[src/rtl/sym_enc_pkg.sv]
// Shared constants and types for the symbol encoder: the codebook that the
// 4-to-2 decoder inverts, the frame FSM states and the frame length in bits.
package sym_enc_pkg;

  localparam logic [3:0] CODE_SYM00 = 4'b0011;
  localparam logic [3:0] CODE_SYM01 = 4'b0000;
  localparam logic [3:0] CODE_SYM10 = 4'b0001;
  localparam logic [3:0] CODE_SYM11 = 4'b0010;

  // start + four data bits + stop
  localparam int FRAME_BITS = 6;

  typedef enum logic [1:0] {
    IDLE  = 2'd0,
    START = 2'd1,
    DATA  = 2'd2,
    STOP  = 2'd3
  } tx_state_t;

endpackage

[src/rtl/symbol_codebook.sv]
// Combinational symbol {Y0,Y1} to codeword {A,B,C,D} lookup.
module symbol_codebook
  import sym_enc_pkg::*;
(
  input  logic [1:0] sym,
  output logic [3:0] code
);

  always_comb begin
    code = CODE_SYM00;
    case (sym)
      2'b00: code = CODE_SYM00;
      2'b01: code = CODE_SYM01;
      2'b10: code = CODE_SYM10;
      2'b11: code = CODE_SYM11;
      default: code = CODE_SYM00;
    endcase
  end

endmodule

[src/rtl/symbol_encoder_tx.sv]
// Encodes 2-bit symbols into 4-bit codewords, presents them in parallel and
// sends them as a start/data/stop serial frame on tx.
module symbol_encoder_tx
  import sym_enc_pkg::*;
#(
  parameter int BIT_CYCLES = 4
) (
  input  logic       clk,
  input  logic       rst,
  input  logic [1:0] sym,
  input  logic       sym_valid,
  output logic       sym_ready,
  output logic [3:0] code,
  output logic       code_valid,
  output logic       tx,
  output logic       busy,
  output logic       done
);

  // State | meaning
  // IDLE  | line high, waiting for a symbol
  // START | start bit (low)
  // DATA  | codeword bits A..D, MSB first
  // STOP  | stop bit (high), done in its last cycle

  localparam int CW = (BIT_CYCLES > 1) ? $clog2(BIT_CYCLES) : 1;
  localparam logic [CW-1:0] LAST = CW'(BIT_CYCLES - 1);

  tx_state_t      state, state_n;
  logic [CW-1:0]  cnt, cnt_n;
  logic [1:0]     idx, idx_n;
  logic [3:0]     code_n;
  logic           tx_n, busy_n, done_n, code_valid_n;
  logic [3:0]     lookup_code;
  logic           accept;
  logic           last;

  symbol_codebook u_codebook (
    .sym  (sym),
    .code (lookup_code)
  );

  assign sym_ready = (state == IDLE) && !rst;
  assign accept    = sym_valid && sym_ready;
  assign last      = (cnt == LAST);

  always_comb begin
    state_n = state;
    cnt_n   = cnt;
    idx_n   = idx;
    code_n  = code;
    case (state)
      IDLE: begin
        if (accept) begin
          state_n = START;
          cnt_n   = '0;
          idx_n   = 2'd0;
          code_n  = lookup_code;
        end
      end
      START: begin
        if (last) begin
          cnt_n   = '0;
          idx_n   = 2'd0;
          state_n = DATA;
        end else begin
          cnt_n = cnt + CW'(1);
        end
      end
      DATA: begin
        if (last) begin
          cnt_n = '0;
          if (idx == 2'd3) state_n = STOP;
          else             idx_n   = idx + 2'd1;
        end else begin
          cnt_n = cnt + CW'(1);
        end
      end
      STOP: begin
        if (last) begin
          cnt_n   = '0;
          state_n = IDLE;
        end else begin
          cnt_n = cnt + CW'(1);
        end
      end
      default: state_n = IDLE;
    endcase

    // Outputs are decoded from the next state so they can be registered
    // and still line up with the state they describe.
    tx_n = 1'b1;
    case (state_n)
      START:   tx_n = 1'b0;
      DATA:    tx_n = code_n[2'd3 - idx_n];
      default: tx_n = 1'b1;
    endcase
    busy_n       = (state_n != IDLE);
    code_valid_n = (state_n != IDLE);
    done_n       = (state_n == STOP) && (cnt_n == LAST);
  end

  always_ff @(posedge clk) begin
    if (rst) begin
      state      <= IDLE;
      cnt        <= '0;
      idx        <= 2'd0;
      code       <= 4'b0000;
      code_valid <= 1'b0;
      tx         <= 1'b1;
      busy       <= 1'b0;
      done       <= 1'b0;
    end else begin
      state      <= state_n;
      cnt        <= cnt_n;
      idx        <= idx_n;
      code       <= code_n;
      code_valid <= code_valid_n;
      tx         <= tx_n;
      busy       <= busy_n;
      done       <= done_n;
    end
  end

endmodule

[config.mk]
export PLATFORM = ihp-sg13g2
export DESIGN_NAME = symbol_encoder_tx
export DESIGN_NICKNAME = d
export VERILOG_FILES = /design/src/rtl/sym_enc_pkg.sv /design/src/rtl/symbol_codebook.sv /design/src/rtl/symbol_encoder_tx.sv
export SDC_FILE = /design/constraint.sdc
export NUM_CORES = 1
export LEC_CHECK = 0
export BUFFER_PORTS_ARGS = -buffer_cell sg13g2_buf_2
export CORE_AREA = 22 22 85 88
export DETAILED_ROUTE_END_ITERATION = 8
export DIE_AREA = 0 0 107 110
export MAX_ROUTING_LAYER = Metal4
export PLACE_DENSITY = 0.62
export REMOVE_ABC_BUFFERS = 1
export SYNTH_ARGS = -nofsm -noshare
export SYNTH_HDL_FRONTEND = slang
export SYNTH_SLANG_ARGS = --single-unit
[constraint.sdc]
create_clock -name clk -period 1.3 [get_ports clk]
set_clock_uncertainty 0.15 [all_clocks]
set_input_delay 0.13 -clock clk [delete_from_list [all_inputs] [get_ports clk]]
set_output_delay 0.13 -clock clk [all_outputs]
set_load 0.02 [all_outputs]
== Word-level counts from Yosys, hierarchy flattened ==
Cells that the tools add are included.
Operators by class
  eq/ne operators: 12
  reduce and logical (&&, ||, !) cells: 8
  multiplexer cells: 20
  $lt $le $gt $ge: 1
  $add $sub $neg: 3
Operators by type and width (number)
  2-to-1 mux 2 bit: 11
  equality test 2 bit (second input constant): 9
  case mux 4 bit (4 select lines): 1
  2-to-1 mux 4 bit: 2
  case mux 2 bit (4 select lines): 1
  equality test 2 x 1 -> 1 bit (second input constant): 3
  case mux 2 bit (3 select lines): 1
  adder 2 x 1 -> 2 bit (second input constant): 2
  zero test 2 bit: 2
  case mux 2 bit (2 select lines): 1
  logical AND 1 bit: 3
  less-than comparator 2 x 3 -> 1 bit (second input constant): 1
  OR reduction 3 bit: 1
  binary-select mux 1 bit (select 2 bit): 1
  case mux 1 bit (2 select lines): 1
  nonzero test 2 bit: 1
  subtractor 2 bit (first input constant): 1
  zero test 1 bit: 1
  2-to-1 mux 1 bit: 1
Storage, ports and cells
  register bits: 13
  input port bits: 5
  logic and storage cells: 51

== Longest topological paths before layout ==
Gate-level depths: netlist (run 1).
  depth in word-level cells: 9
  gate-level depth with buffers: 6

== By module ==
From an unflattened synthesis (run 1), not the netlist that was laid out.
Unflattened totals
  cell total of the unflattened synthesis: 90
  area, all modules: 1431.5 µm²
By module, submodules not included
  symbol_encoder_tx: area an instance 1389.8 µm², times used 1, sequential area each 636.9 µm², cells each 85
  symbol_codebook: area an instance 41.7 µm², times used 1, sequential area each 0.0 µm², cells each 5

== Worst setup path before layout (run 1) ==
OpenSTA, ideal clock, no wires.
  path type: flip-flop to flip-flop
  start point: reg cnt[0]
  end point: reg tx
  arrival time: 0.968 ns
  path slack: 0.060 ns
  buffers on the path: 0
  clock period less this slack: 1.240 ns
  stages on the path, launching flop included: 7
  cell sequence: dfrbpq_1 -> and2_1 -> a21oi_1 -> nor3_2 -> mux2_1 -> a221oi_1 -> nand3b_1
Between the ends
  longest elaborated chain between the ends: 7
RTL lines
  start, declared: RTL line symbol_encoder_tx.sv:30  | logic [CW-1:0] cnt, cnt_n;
  start signal, assigned: RTL line symbol_encoder_tx.sv:115  | cnt <= cnt_n;
  equality test 2 bit (*): RTL line symbol_encoder_tx.sv:45  | assign last = (cnt == LAST);
  2-to-1 mux 2 bit (on tied branches): RTL line symbol_encoder_tx.sv:71, symbol_encoder_tx.sv:62
  case mux 2 bit (3 select lines): RTL line symbol_encoder_tx.sv:52  | case (state)
  subtractor 2 bit: RTL line symbol_encoder_tx.sv:95  | DATA: tx_n = code_n[2'd3 - idx_n];
  binary-select mux 1 bit (select 2 bit): RTL line symbol_encoder_tx.sv:95
  2-to-1 mux 1 bit (implied by the code): RTL line symbol_encoder_tx.sv:95
  case mux 1 bit (2 select lines) (*): RTL line symbol_encoder_tx.sv:93  | case (state_n)
  end signal, assigned: RTL line symbol_encoder_tx.sv:119  | tx <= tx_n;
  end, declared: RTL line symbol_encoder_tx.sv:15  | output logic tx,
Mark *: on every way between the ends. The rest lies on a longest branch, timed or not. The select of a mux whose other input is x is not followed.
A chain may end at the register's enable or synchronous reset.

== Final worst setup path (run 1) ==
  start point: reg state[1]
  end point: reg tx
Between the ends
  longest elaborated chain between the ends: 9
RTL lines
  start, declared: RTL line symbol_encoder_tx.sv:29  | tx_state_t state, state_n;
  start signal, assigned: RTL line symbol_encoder_tx.sv:114  | state <= state_n;
  zero test 2 bit: RTL line symbol_encoder_tx.sv:43, symbol_encoder_tx.sv:52
  logical AND 1 bit: RTL line symbol_encoder_tx.sv:43  | assign sym_ready = (state == IDLE) && !rst;
  logical AND 1 bit: RTL line symbol_encoder_tx.sv:44  | assign accept = sym_valid && sym_ready;
  2-to-1 mux 2 bit: RTL line symbol_encoder_tx.sv:54  | if (accept) begin
  case mux 2 bit (3 select lines): RTL line symbol_encoder_tx.sv:52
  subtractor 2 bit: RTL line symbol_encoder_tx.sv:95
  binary-select mux 1 bit (select 2 bit): RTL line symbol_encoder_tx.sv:95
  2-to-1 mux 1 bit (implied by the code): RTL line symbol_encoder_tx.sv:95
  case mux 1 bit (2 select lines) (*): RTL line symbol_encoder_tx.sv:93
Marks and branches as above.

==> impl_metrics.toml, run 1 <==
[synth]
synth_comb_area_leader = "simple AND/OR/NAND/NOR gates"
synth-seq-cells = 13
synth_cells = 78
synthMuxAreaShare_pct = 2.88
avgSynthCellArea_sq_um = 16.2
yosysWarnings = 1
synth_xor_area_share_pct = 3.45
synth_top_cells_by_area = "dfrbpq_1, nor2_1, a21oi_1"
ys_types = 24
synth_compound_area_share_pct = 11.9
syn_area_sq_mm = 0.00126
synth.top_cell.area_share_pct = 50.5
synth-simple-area-share_pct = 26.8
synth_area_leader_cell = "dfrbpq_1"
yosysSeqAreaShare_pct = 50.5

[critical_path]
crit_slowest_cell = "dfrbpq_2"
crit_fanout = 5
crit_chain = "nor2b_2, and4_1, nor3_2, buf_1, mux2_1, nand4_1, nand3b_1"
worst_path_largest_cell_delay_ns = 0.22
rrSetupSlack_ns = 0.05
crit_buf_inv = 1
critPathLaunchType = "flip-flop"
arrival_ns = 1.16
worstPathRequired_ns = 1.20
endpoint_kind = "flip-flop"
crit_family = "simple AND/OR/NAND/NOR gates"
critPathKind = "reg2reg"

[floorplanning]
die_area_sq_mm = 0.0118
io_pins = 14
core-area_sq_mm = 0.00404
die_y_um = 110
die_x_um = 107
core.rowCount = 17
nWellTaps = 0
start_util_pct = 31.2

[placement]
port_buffers = 13
gp_congestion = 0.600
dpl.hpwl_um = 1830
dp_slack_ns = 0.0250
dpl_cell_area_sq_mm = 0.00150

[sta]
clock.fmax_mhz = 798
finalSetupViolCount = 0
rsz0062_at_grt = "yes"
drv_slew = 0
finalCritPeriodShare_pct = 96.4
hold_viol = 0
worstMarginPinSlew_ns = 0.191
drv_fanout = 0
min_period_ns = 1.25
hold_ws_ns = 0.00524
slew_headroom_pct = 92.4
layout_setup_ws_ns = 0.0470

[cts]
clkTransAtPathRegs_ns = 0.08
clk_path_buf_depth = 2
tritoncts = "done"
clkSinkCount = 13
cts_made_buffers = 3
clkLatencyLatePin_ns = 0.17
cts_root_buf = "buf_2"
cts-htree-levels = 1

[routing]
num_vias = 640
firstDrtPassIters = 4
antenna_left = 0
avgViaCountPerCell = 5.33
route.detailed.drc = 0
wire_per_inst_um = 19.6
dr.first_iter.drc_count = 86
drt-total-wl_um = 2350

[power]
ir_worst_vdd_uv = 2470
power_density_mw_per_mm2 = 467
power.total_mw = 0.753
p_leak_nw = 156

[flow_run]
drv_cap = 0

[global_routing]
grt_util_all_layers_pct = 4.02
grt_pass1_vias = 641
grt_start_max_net_pins = 8
overflow = 0
grt_pass1_wl_um = 3750
antenna_found_initial = 0

[cells_and_area]
area_delta_synth_final_pct = 27.8
finalNetCount = 126
regArea_sq_um = 644
multi_input_area_sq_um = 570
fillers = 262
drive_gt1_share_pct = 20.8
final_cell_mix = "buf_2, buf_1, tiehi, nor2_1, dfrbpq_1"
n_antenna_cell = 0
final_common_cell = "buf_2"
postLayoutCellArea_sq_mm = 0.00161

[min_path]
min_path_type = "in2reg"

[outcome]
status = "complete, no violations"
state kept, by name (all words and copies together), names as in the netlist:
signal and flops:
busy 1, code 4, state 2, done 1, tx 1, cnt 2, idx 2
final timing paths:
check                            from            endpoint  cells past startpoint
hold reg to reg     cnt[0]$_SDFF_PP0_     done$_SDFF_PP0_                      1
setup reg to reg  state[1]$_SDFF_PP0_       tx$_SDFF_PP1_                      7
hold / removal                 sym[0]  code[0]$_SDFF_PP0_                      4
setup / recovery  state[1]$_SDFF_PP0_       tx$_SDFF_PP1_                      7
layout make-up:
type	instances	share of cell area, %
tie cells	13	5.86
clock inverters	1	0.338
multi-input cells	56	35.4
repair buffers	29	15.1
flip-flops and latches	13	40.0
inverters	5	1.69
clock buffers	3	1.69
logic make-up (layout without fill, tap and decap cells):
kind of cell           count (synthesis)  after routing
other                                  1             13
flip-flops                            13             13
AO/OA/AOI/OAI                         15             15
buffers and inverters                  8             38
XOR/XNOR                               3              3
AND/OR/NAND/NOR                       36             36
multiplexers                           2              2
Yosys cell counts:
cell type,n
nand2_1,3
tiehi,1
buf_1,3
mux2_1,2
nand3_1,4
dfrbpq_1,13
a21oi_2,1
nor2b_1,1
nor3_1,2
a21oi_1,8
a22oi_1,2
nand3b_1,3
nand4_1,1
or2_1,1
nor2_1,11
inv_1,5
xor2_1,3
nand2b_1,1
a221oi_1,1
and4_1,1
nor3_2,2
o21ai_1,3
nor2b_2,1
and2_1,5
where the power goes:
group | total, mW | switching [mW] | internal (mW)
logic | 0.0675 | 0.0401 | 0.0273
clock network | 0.130 | 0.0807 | 0.0488
registers | 0.556 | 0.00658 | 0.549
what timing repair did:
action                     CTS  global route
hold buffers                 1             0
pin swaps                    0             6
gates resized for setup      3             2
setup buffers                0             7
hold endpoints to repair     5             0
setup endpoints to repair    1             1
cloned                       0             0
metal layers:
layer	track usage (%)	routed length, um	vias up
Metal3	4.30	986	20
Metal1	-	-	346
Metal2	7.48	1260	274
Metal4	0.204	100	0
Metal5	-	0	-
tightest hold or removal path, cell delays in order:
cell and delay, ns:
buf_2 0.06, nor2_1 0.04, a21oi_1 0.04, nor2_1 0.03
per-stage QoR:
step	std cells	setup TNS (ns)	util (%)
6_report	120	0	39.9
5_1_grt	120	-0.0452	39.9
4_1_cts	113	0	38.5
3_5_place_dp	108	0	37.2
3_3_place_gp	108	0	37.2
2_1_floorplan	87	0	-
Power figures use the tool's default switching activity.
==> run 2, diff against run 1 <==
--- a/config.mk
+++ b/config.mk
@@ -11,7 +11,6 @@
 export DIE_AREA = 0 0 107 110
 export MAX_ROUTING_LAYER = Metal4
 export PLACE_DENSITY = 0.62
-export REMOVE_ABC_BUFFERS = 1
 export SYNTH_ARGS = -nofsm -noshare
 export SYNTH_HDL_FRONTEND = slang
 export SYNTH_SLANG_ARGS = --single-unit
==> run 2 against run 1 <==
Effect of this change: final cell count unchanged; clock power about the same; highest routed layer unchanged; die area stayed put; critical endpoint unchanged.
==> impl_metrics.toml, run 2 (synthesis results as in run 1) <==
[routing]
firstDrtPassIters = 4
dr.first_iter.drc_count = 51
antenna_left = 0
route.detailed.drc = 0
wire_per_inst_um = 19.1
avgViaCountPerCell = 5.35
drt-total-wl_um = 2290
num_vias = 642

[cells_and_area]
largest_reg_flops = 4
fillers = 265
fin_cells = 120
final_cell_mix = "buf_2, tiehi, buf_1, dfrbpq_1, nor2_1"
finalNetCount = 126
area_delta_synth_final_pct = 28.1
n_antenna_cell = 0
regArea_sq_um = 639
regMostFlops = "code"
multi_input_area_sq_um = 575
final_common_cell = "buf_2"
drive_gt1_share_pct = 20.8

[critical_path]
crit_start = "cnt[1]$_SDFF_PP0_"
rrSetupSlack_ns = 0.04
r2r_cells = 8
critical_path.endpoint = "tx$_SDFF_PP1_"
critPathKind = "reg2reg"
crit_fanout = 4
arrival_ns = 1.17
reg2reg_from = "cnt[1]$_SDFF_PP0_"
endpoint_kind = "flip-flop"
worstPathRequired_ns = 1.21
reg2reg_to = "tx$_SDFF_PP1_"
critPathLaunchType = "flip-flop"

[placement]
dp.cells = 108
gp_congestion = 0.597
dpl.hpwl_um = 1770
port_buffers = 13

[floorplanning]
die_y_um = 110
die_x_um = 107
nWellTaps = 0
die_area_sq_mm = 0.0118
core.rowCount = 17
io_pins = 14
core-area_sq_mm = 0.00404
start_util_pct = 31.2

[cts]
tritoncts = "done"
clkSinkCount = 13
clkLatencyLatePin_ns = 0.18
cts-htree-levels = 1
cts_root_buf = "buf_2"
clk_path_buf_depth = 2
clkTransAtPathRegs_ns = 0.08
cts_made_buffers = 3

[sta]
finalSetupViolCount = 0
min_period_ns = 1.26
slew_headroom_pct = 93.2
hold_viol = 0
drv_slew = 0
clock.fmax_mhz = 796
drv_fanout = 0
finalCritPeriodShare_pct = 96.6
worstMarginPinSlew_ns = 0.170

[power]
p_leak_nw = 157
ir_worst_vdd_uv = 6700
power.total_mw = 0.756
power_density_mw_per_mm2 = 468

[global_routing]
overflow = 0
antenna_found_initial = 0
grt_pass1_wl_um = 3490
grt_pass1_vias = 614
grt_util_all_layers_pct = 3.73
grt_start_max_net_pins = 9

[outcome]
status = "complete, no violations"

[min_path]
min_path_type = "in2reg"

[flow_run]
drv_cap = 0
## run 2: through the flow
stage | area, sq um | hold WS [ns] | utilization [%] | setup slack (ns) | setup TNS [ns]
global placement | 1500 | 0.133 | 37.2 | 0.0794 | 0
global route | 1610 | 0.0309 | 40.0 | -0.0361 | -0.0361
CTS | 1560 | 0.0197 | 38.6 | 0.0326 | 0
detailed placement | 1500 | 0.134 | 37.2 | 0.0157 | 0
floorplan | 1350 | 0.103 | - | 0.0605 | 0
finish | 1610 | 0.0285 | 40.0 | 0.0441 | 0
## run 2: metal layers
| metal | vias up | wire (um) | global-route usage, % |
|---|---|---|---|
| Metal5 | - | 0 | - |
| Metal4 | 0 | 70 | 0 |
| Metal3 | 16 | 1020 | 4.27 |
| Metal2 | 280 | 1190 | 6.78 |
| Metal1 | 346 | - | - |
## run 2: what timing repair did
action / 4_1_cts / 5_1_grt
setup buffers: 1 / 6
pin swaps: 1 / 6
hold endpoints to repair: 1 / 0
setup endpoints to repair: 1 / 1
gates resized for setup: 0 / 5
hold buffers: 1 / 0
## run 2: critical path, cell delays in order (launching register included)
cell and delay [ns]:
dfrbpq_1 0.21, buf_2 0.10, nand3_1 0.14, a21oi_2 0.09
nor3_2 0.05, buf_1 0.09, mux2_1 0.14, nand4_1 0.11
nand3b_1 0.06
## run 2: worst min-delay path by stage
stage | start | to | slack, ns | cells after the start
after floorplan | sym[0] | code[0]$_SDFF_PP0_ | 0.10 | 3
after global placement | code[3]$_SDFF_PP0_ | code[3]$_SDFF_PP0_ | 0.13 | 1
after detailed placement | code[2]$_SDFF_PP0_ | code[2]$_SDFF_PP0_ | 0.13 | 1
after CTS | rst | tx$_SDFF_PP1_ | 0.02 | 3
after global routing | rst | tx$_SDFF_PP1_ | 0.03 | 3
final | rst | tx$_SDFF_PP1_ | 0.03 | 3
## run 2: area by class of cell
cell class	instances	area share (%)
clock inverters	1	0.337
flip-flops and latches	13	39.6
clock buffers	3	1.69
inverters	5	1.69
repair buffers	29	15.3
multi-input cells	56	35.6
tie cells	13	5.84
## run 2: power by group
group          internal (mW)  switching, mW
Sequential             0.548        0.00469
Clock                 0.0488         0.0834
Combinational         0.0286         0.0421
Total                  0.626          0.130
==> run 3, diff against run 2 <==
--- a/config.mk
+++ b/config.mk
@@ -7,6 +7,7 @@
 export LEC_CHECK = 0
 export BUFFER_PORTS_ARGS = -buffer_cell sg13g2_buf_2
 export CORE_AREA = 22 22 85 88
+export CTS_BUF_LIST = sg13g2_buf_8
 export DETAILED_ROUTE_END_ITERATION = 8
 export DIE_AREA = 0 0 107 110
 export MAX_ROUTING_LAYER = Metal4
==> run 3 against run 2 <==
Effect of this change: wire length rose by 5.2%; die area did not move; hold slack improved by 0.019 ns; combinational power fell by 4.9%; clock power rose by 100%; global-route usage rose by 0.31 points; first-iteration DRC count rose by 92%; sequential power rose by 1%.
==> impl_metrics.toml, run 3 (synthesis results as in run 1) <==
[routing]
wire_per_inst_um = 20.7
route.detailed.drc = 0
dr.first_iter.drc_count = 98
avgViaCountPerCell = 5.61
firstDrtPassIters = 4
antenna_left = 0
num_vias = 651
drt-total-wl_um = 2410

[power]
power.total_mw = 0.896
power_density_mw_per_mm2 = 556
p_leak_nw = 157
ir_worst_vdd_uv = 2490

[cells_and_area]
final_cell_mix = "buf_2, dfrbpq_1, tiehi, nor2_1, buf_1"
postLayoutCellArea_sq_mm = 0.00161
area_delta_synth_final_pct = 27.8
drive_gt1_share_pct = 19.0
fin_cells = 116
regMostFlops = "code"
finish.utilization_pct = 39.9
fillers = 265
finalNetCount = 122
largest_reg_flops = 4
n_antenna_cell = 0
final_common_cell = "buf_2"

[cts]
cts-hold-fix-buffers = 0
cts-htree-levels = 1
cts_root_buf = "buf_8"
clk_path_buf_depth = 2
cts_made_buffers = 3
clkTransAtPathRegs_ns = 0.03
clkSinkCount = 13
tritoncts = "done"
clkLatencyLatePin_ns = 0.13

[sta]
setup_tns_ns = 0
slew_headroom_pct = 93.0
worstMarginPinSlew_ns = 0.175
clock.fmax_mhz = 787
finalCritPeriodShare_pct = 97.7
layout_setup_ws_ns = 0.0294
drv_slew = 0
finalSetupViolCount = 0
hold_viol = 0
drv_fanout = 0
hold_ws_ns = 0.0477
min_period_ns = 1.27

[critical_path]
crit_start = "cnt[1]$_SDFF_PP0_"
critPathKind = "reg2reg"
arrival_ns = 1.13
rrSetupSlack_ns = 0.03
endpoint_kind = "flip-flop"
worstPathRequired_ns = 1.16
reg2reg_from = "cnt[1]$_SDFF_PP0_"
crit_fanout = 4
critPathLaunchType = "flip-flop"

[floorplanning]
die_area_sq_mm = 0.0118
die_x_um = 107
core-area_sq_mm = 0.00404
core.rowCount = 17
io_pins = 14
start_util_pct = 31.2
die_y_um = 110
nWellTaps = 0

[placement]
dpl_cell_area_sq_mm = 0.00150
dpl.hpwl_um = 1770
dp.cells = 108
port_buffers = 13
gp_congestion = 0.597
dp_slack_ns = 0.0157

[global_routing]
grt_pass1_wl_um = 3590
grt_pass1_vias = 612
grt_start_max_net_pins = 9
antenna_found_initial = 0
overflow = 0
grt_util_all_layers_pct = 4.04

[min_path]
min_path_type = "in2reg"
hp-start = "sym[0]"

[outcome]
status = "complete, no violations"

[flow_run]
drv_cap = 0
==> run 3: cell types whose count changed in the layout (fill, tap and decap cells not counted), sizes merged <==
cell | previous run | this run
buf | 31 | 28
dlygate4sd3 | 1 | 0
==> run 3: layer usage <==
layer | vias up | GRT usage [%] | wire, um
Metal3 | 27 | 4.20 | 1010
Metal2 | 285 | 7.88 | 1260
Metal1 | 339 | - | -
Metal4 | 0 | 0 | 130
Metal5 | - | - | 0
==> run 3: final timing paths <==
path / endpoint / depth (start not counted)
worst max-delay path: tx$_SDFF_PP1_ / 7
worst min-delay path: code[0]$_SDFF_PP0_ / 4
worst max register to register: tx$_SDFF_PP1_ / 7
worst min register to register: code[2]$_SDFF_PP0_ / 1
==> run 3: timing repair <==
item / CTS / global route
setup buffers: 0 / 4
endpoints found under the setup margin: 0 / 1
endpoints found under the hold margin: 0 / 0
resized for setup: 0 / 2
==> run 3: layout make-up <==
cell class                 instances  area, sq um  area share (%)
tie                               13         94.3            5.86
inverter                           5         27.2            1.69
sequential                        13          637            39.5
clock inverter                     1         5.44           0.338
clock buffer                       3         70.8            4.39
timing repair buffer              25          207            12.8
multi-input combinational         56          570            35.4
==> run 3: report_power, final <==
group | total (mW) | internal, mW | switching, mW
clock network | 0.270 | 0.173 | 0.0976
registers | 0.559 | 0.554 | 0.00461
logic | 0.0673 | 0.0259 | 0.0414
total | 0.896 | 0.753 | 0.144
==> run 3: critical path, cell delays in order, from the launching register on <==
cell	delay, ns
dfrbpq_1	0.17
buf_2	0.09
nand3_1	0.07
a21oi_2	0.07
nor3_2	0.15
mux2_1	0.20
a221oi_1	0.15
nand3b_1	0.09
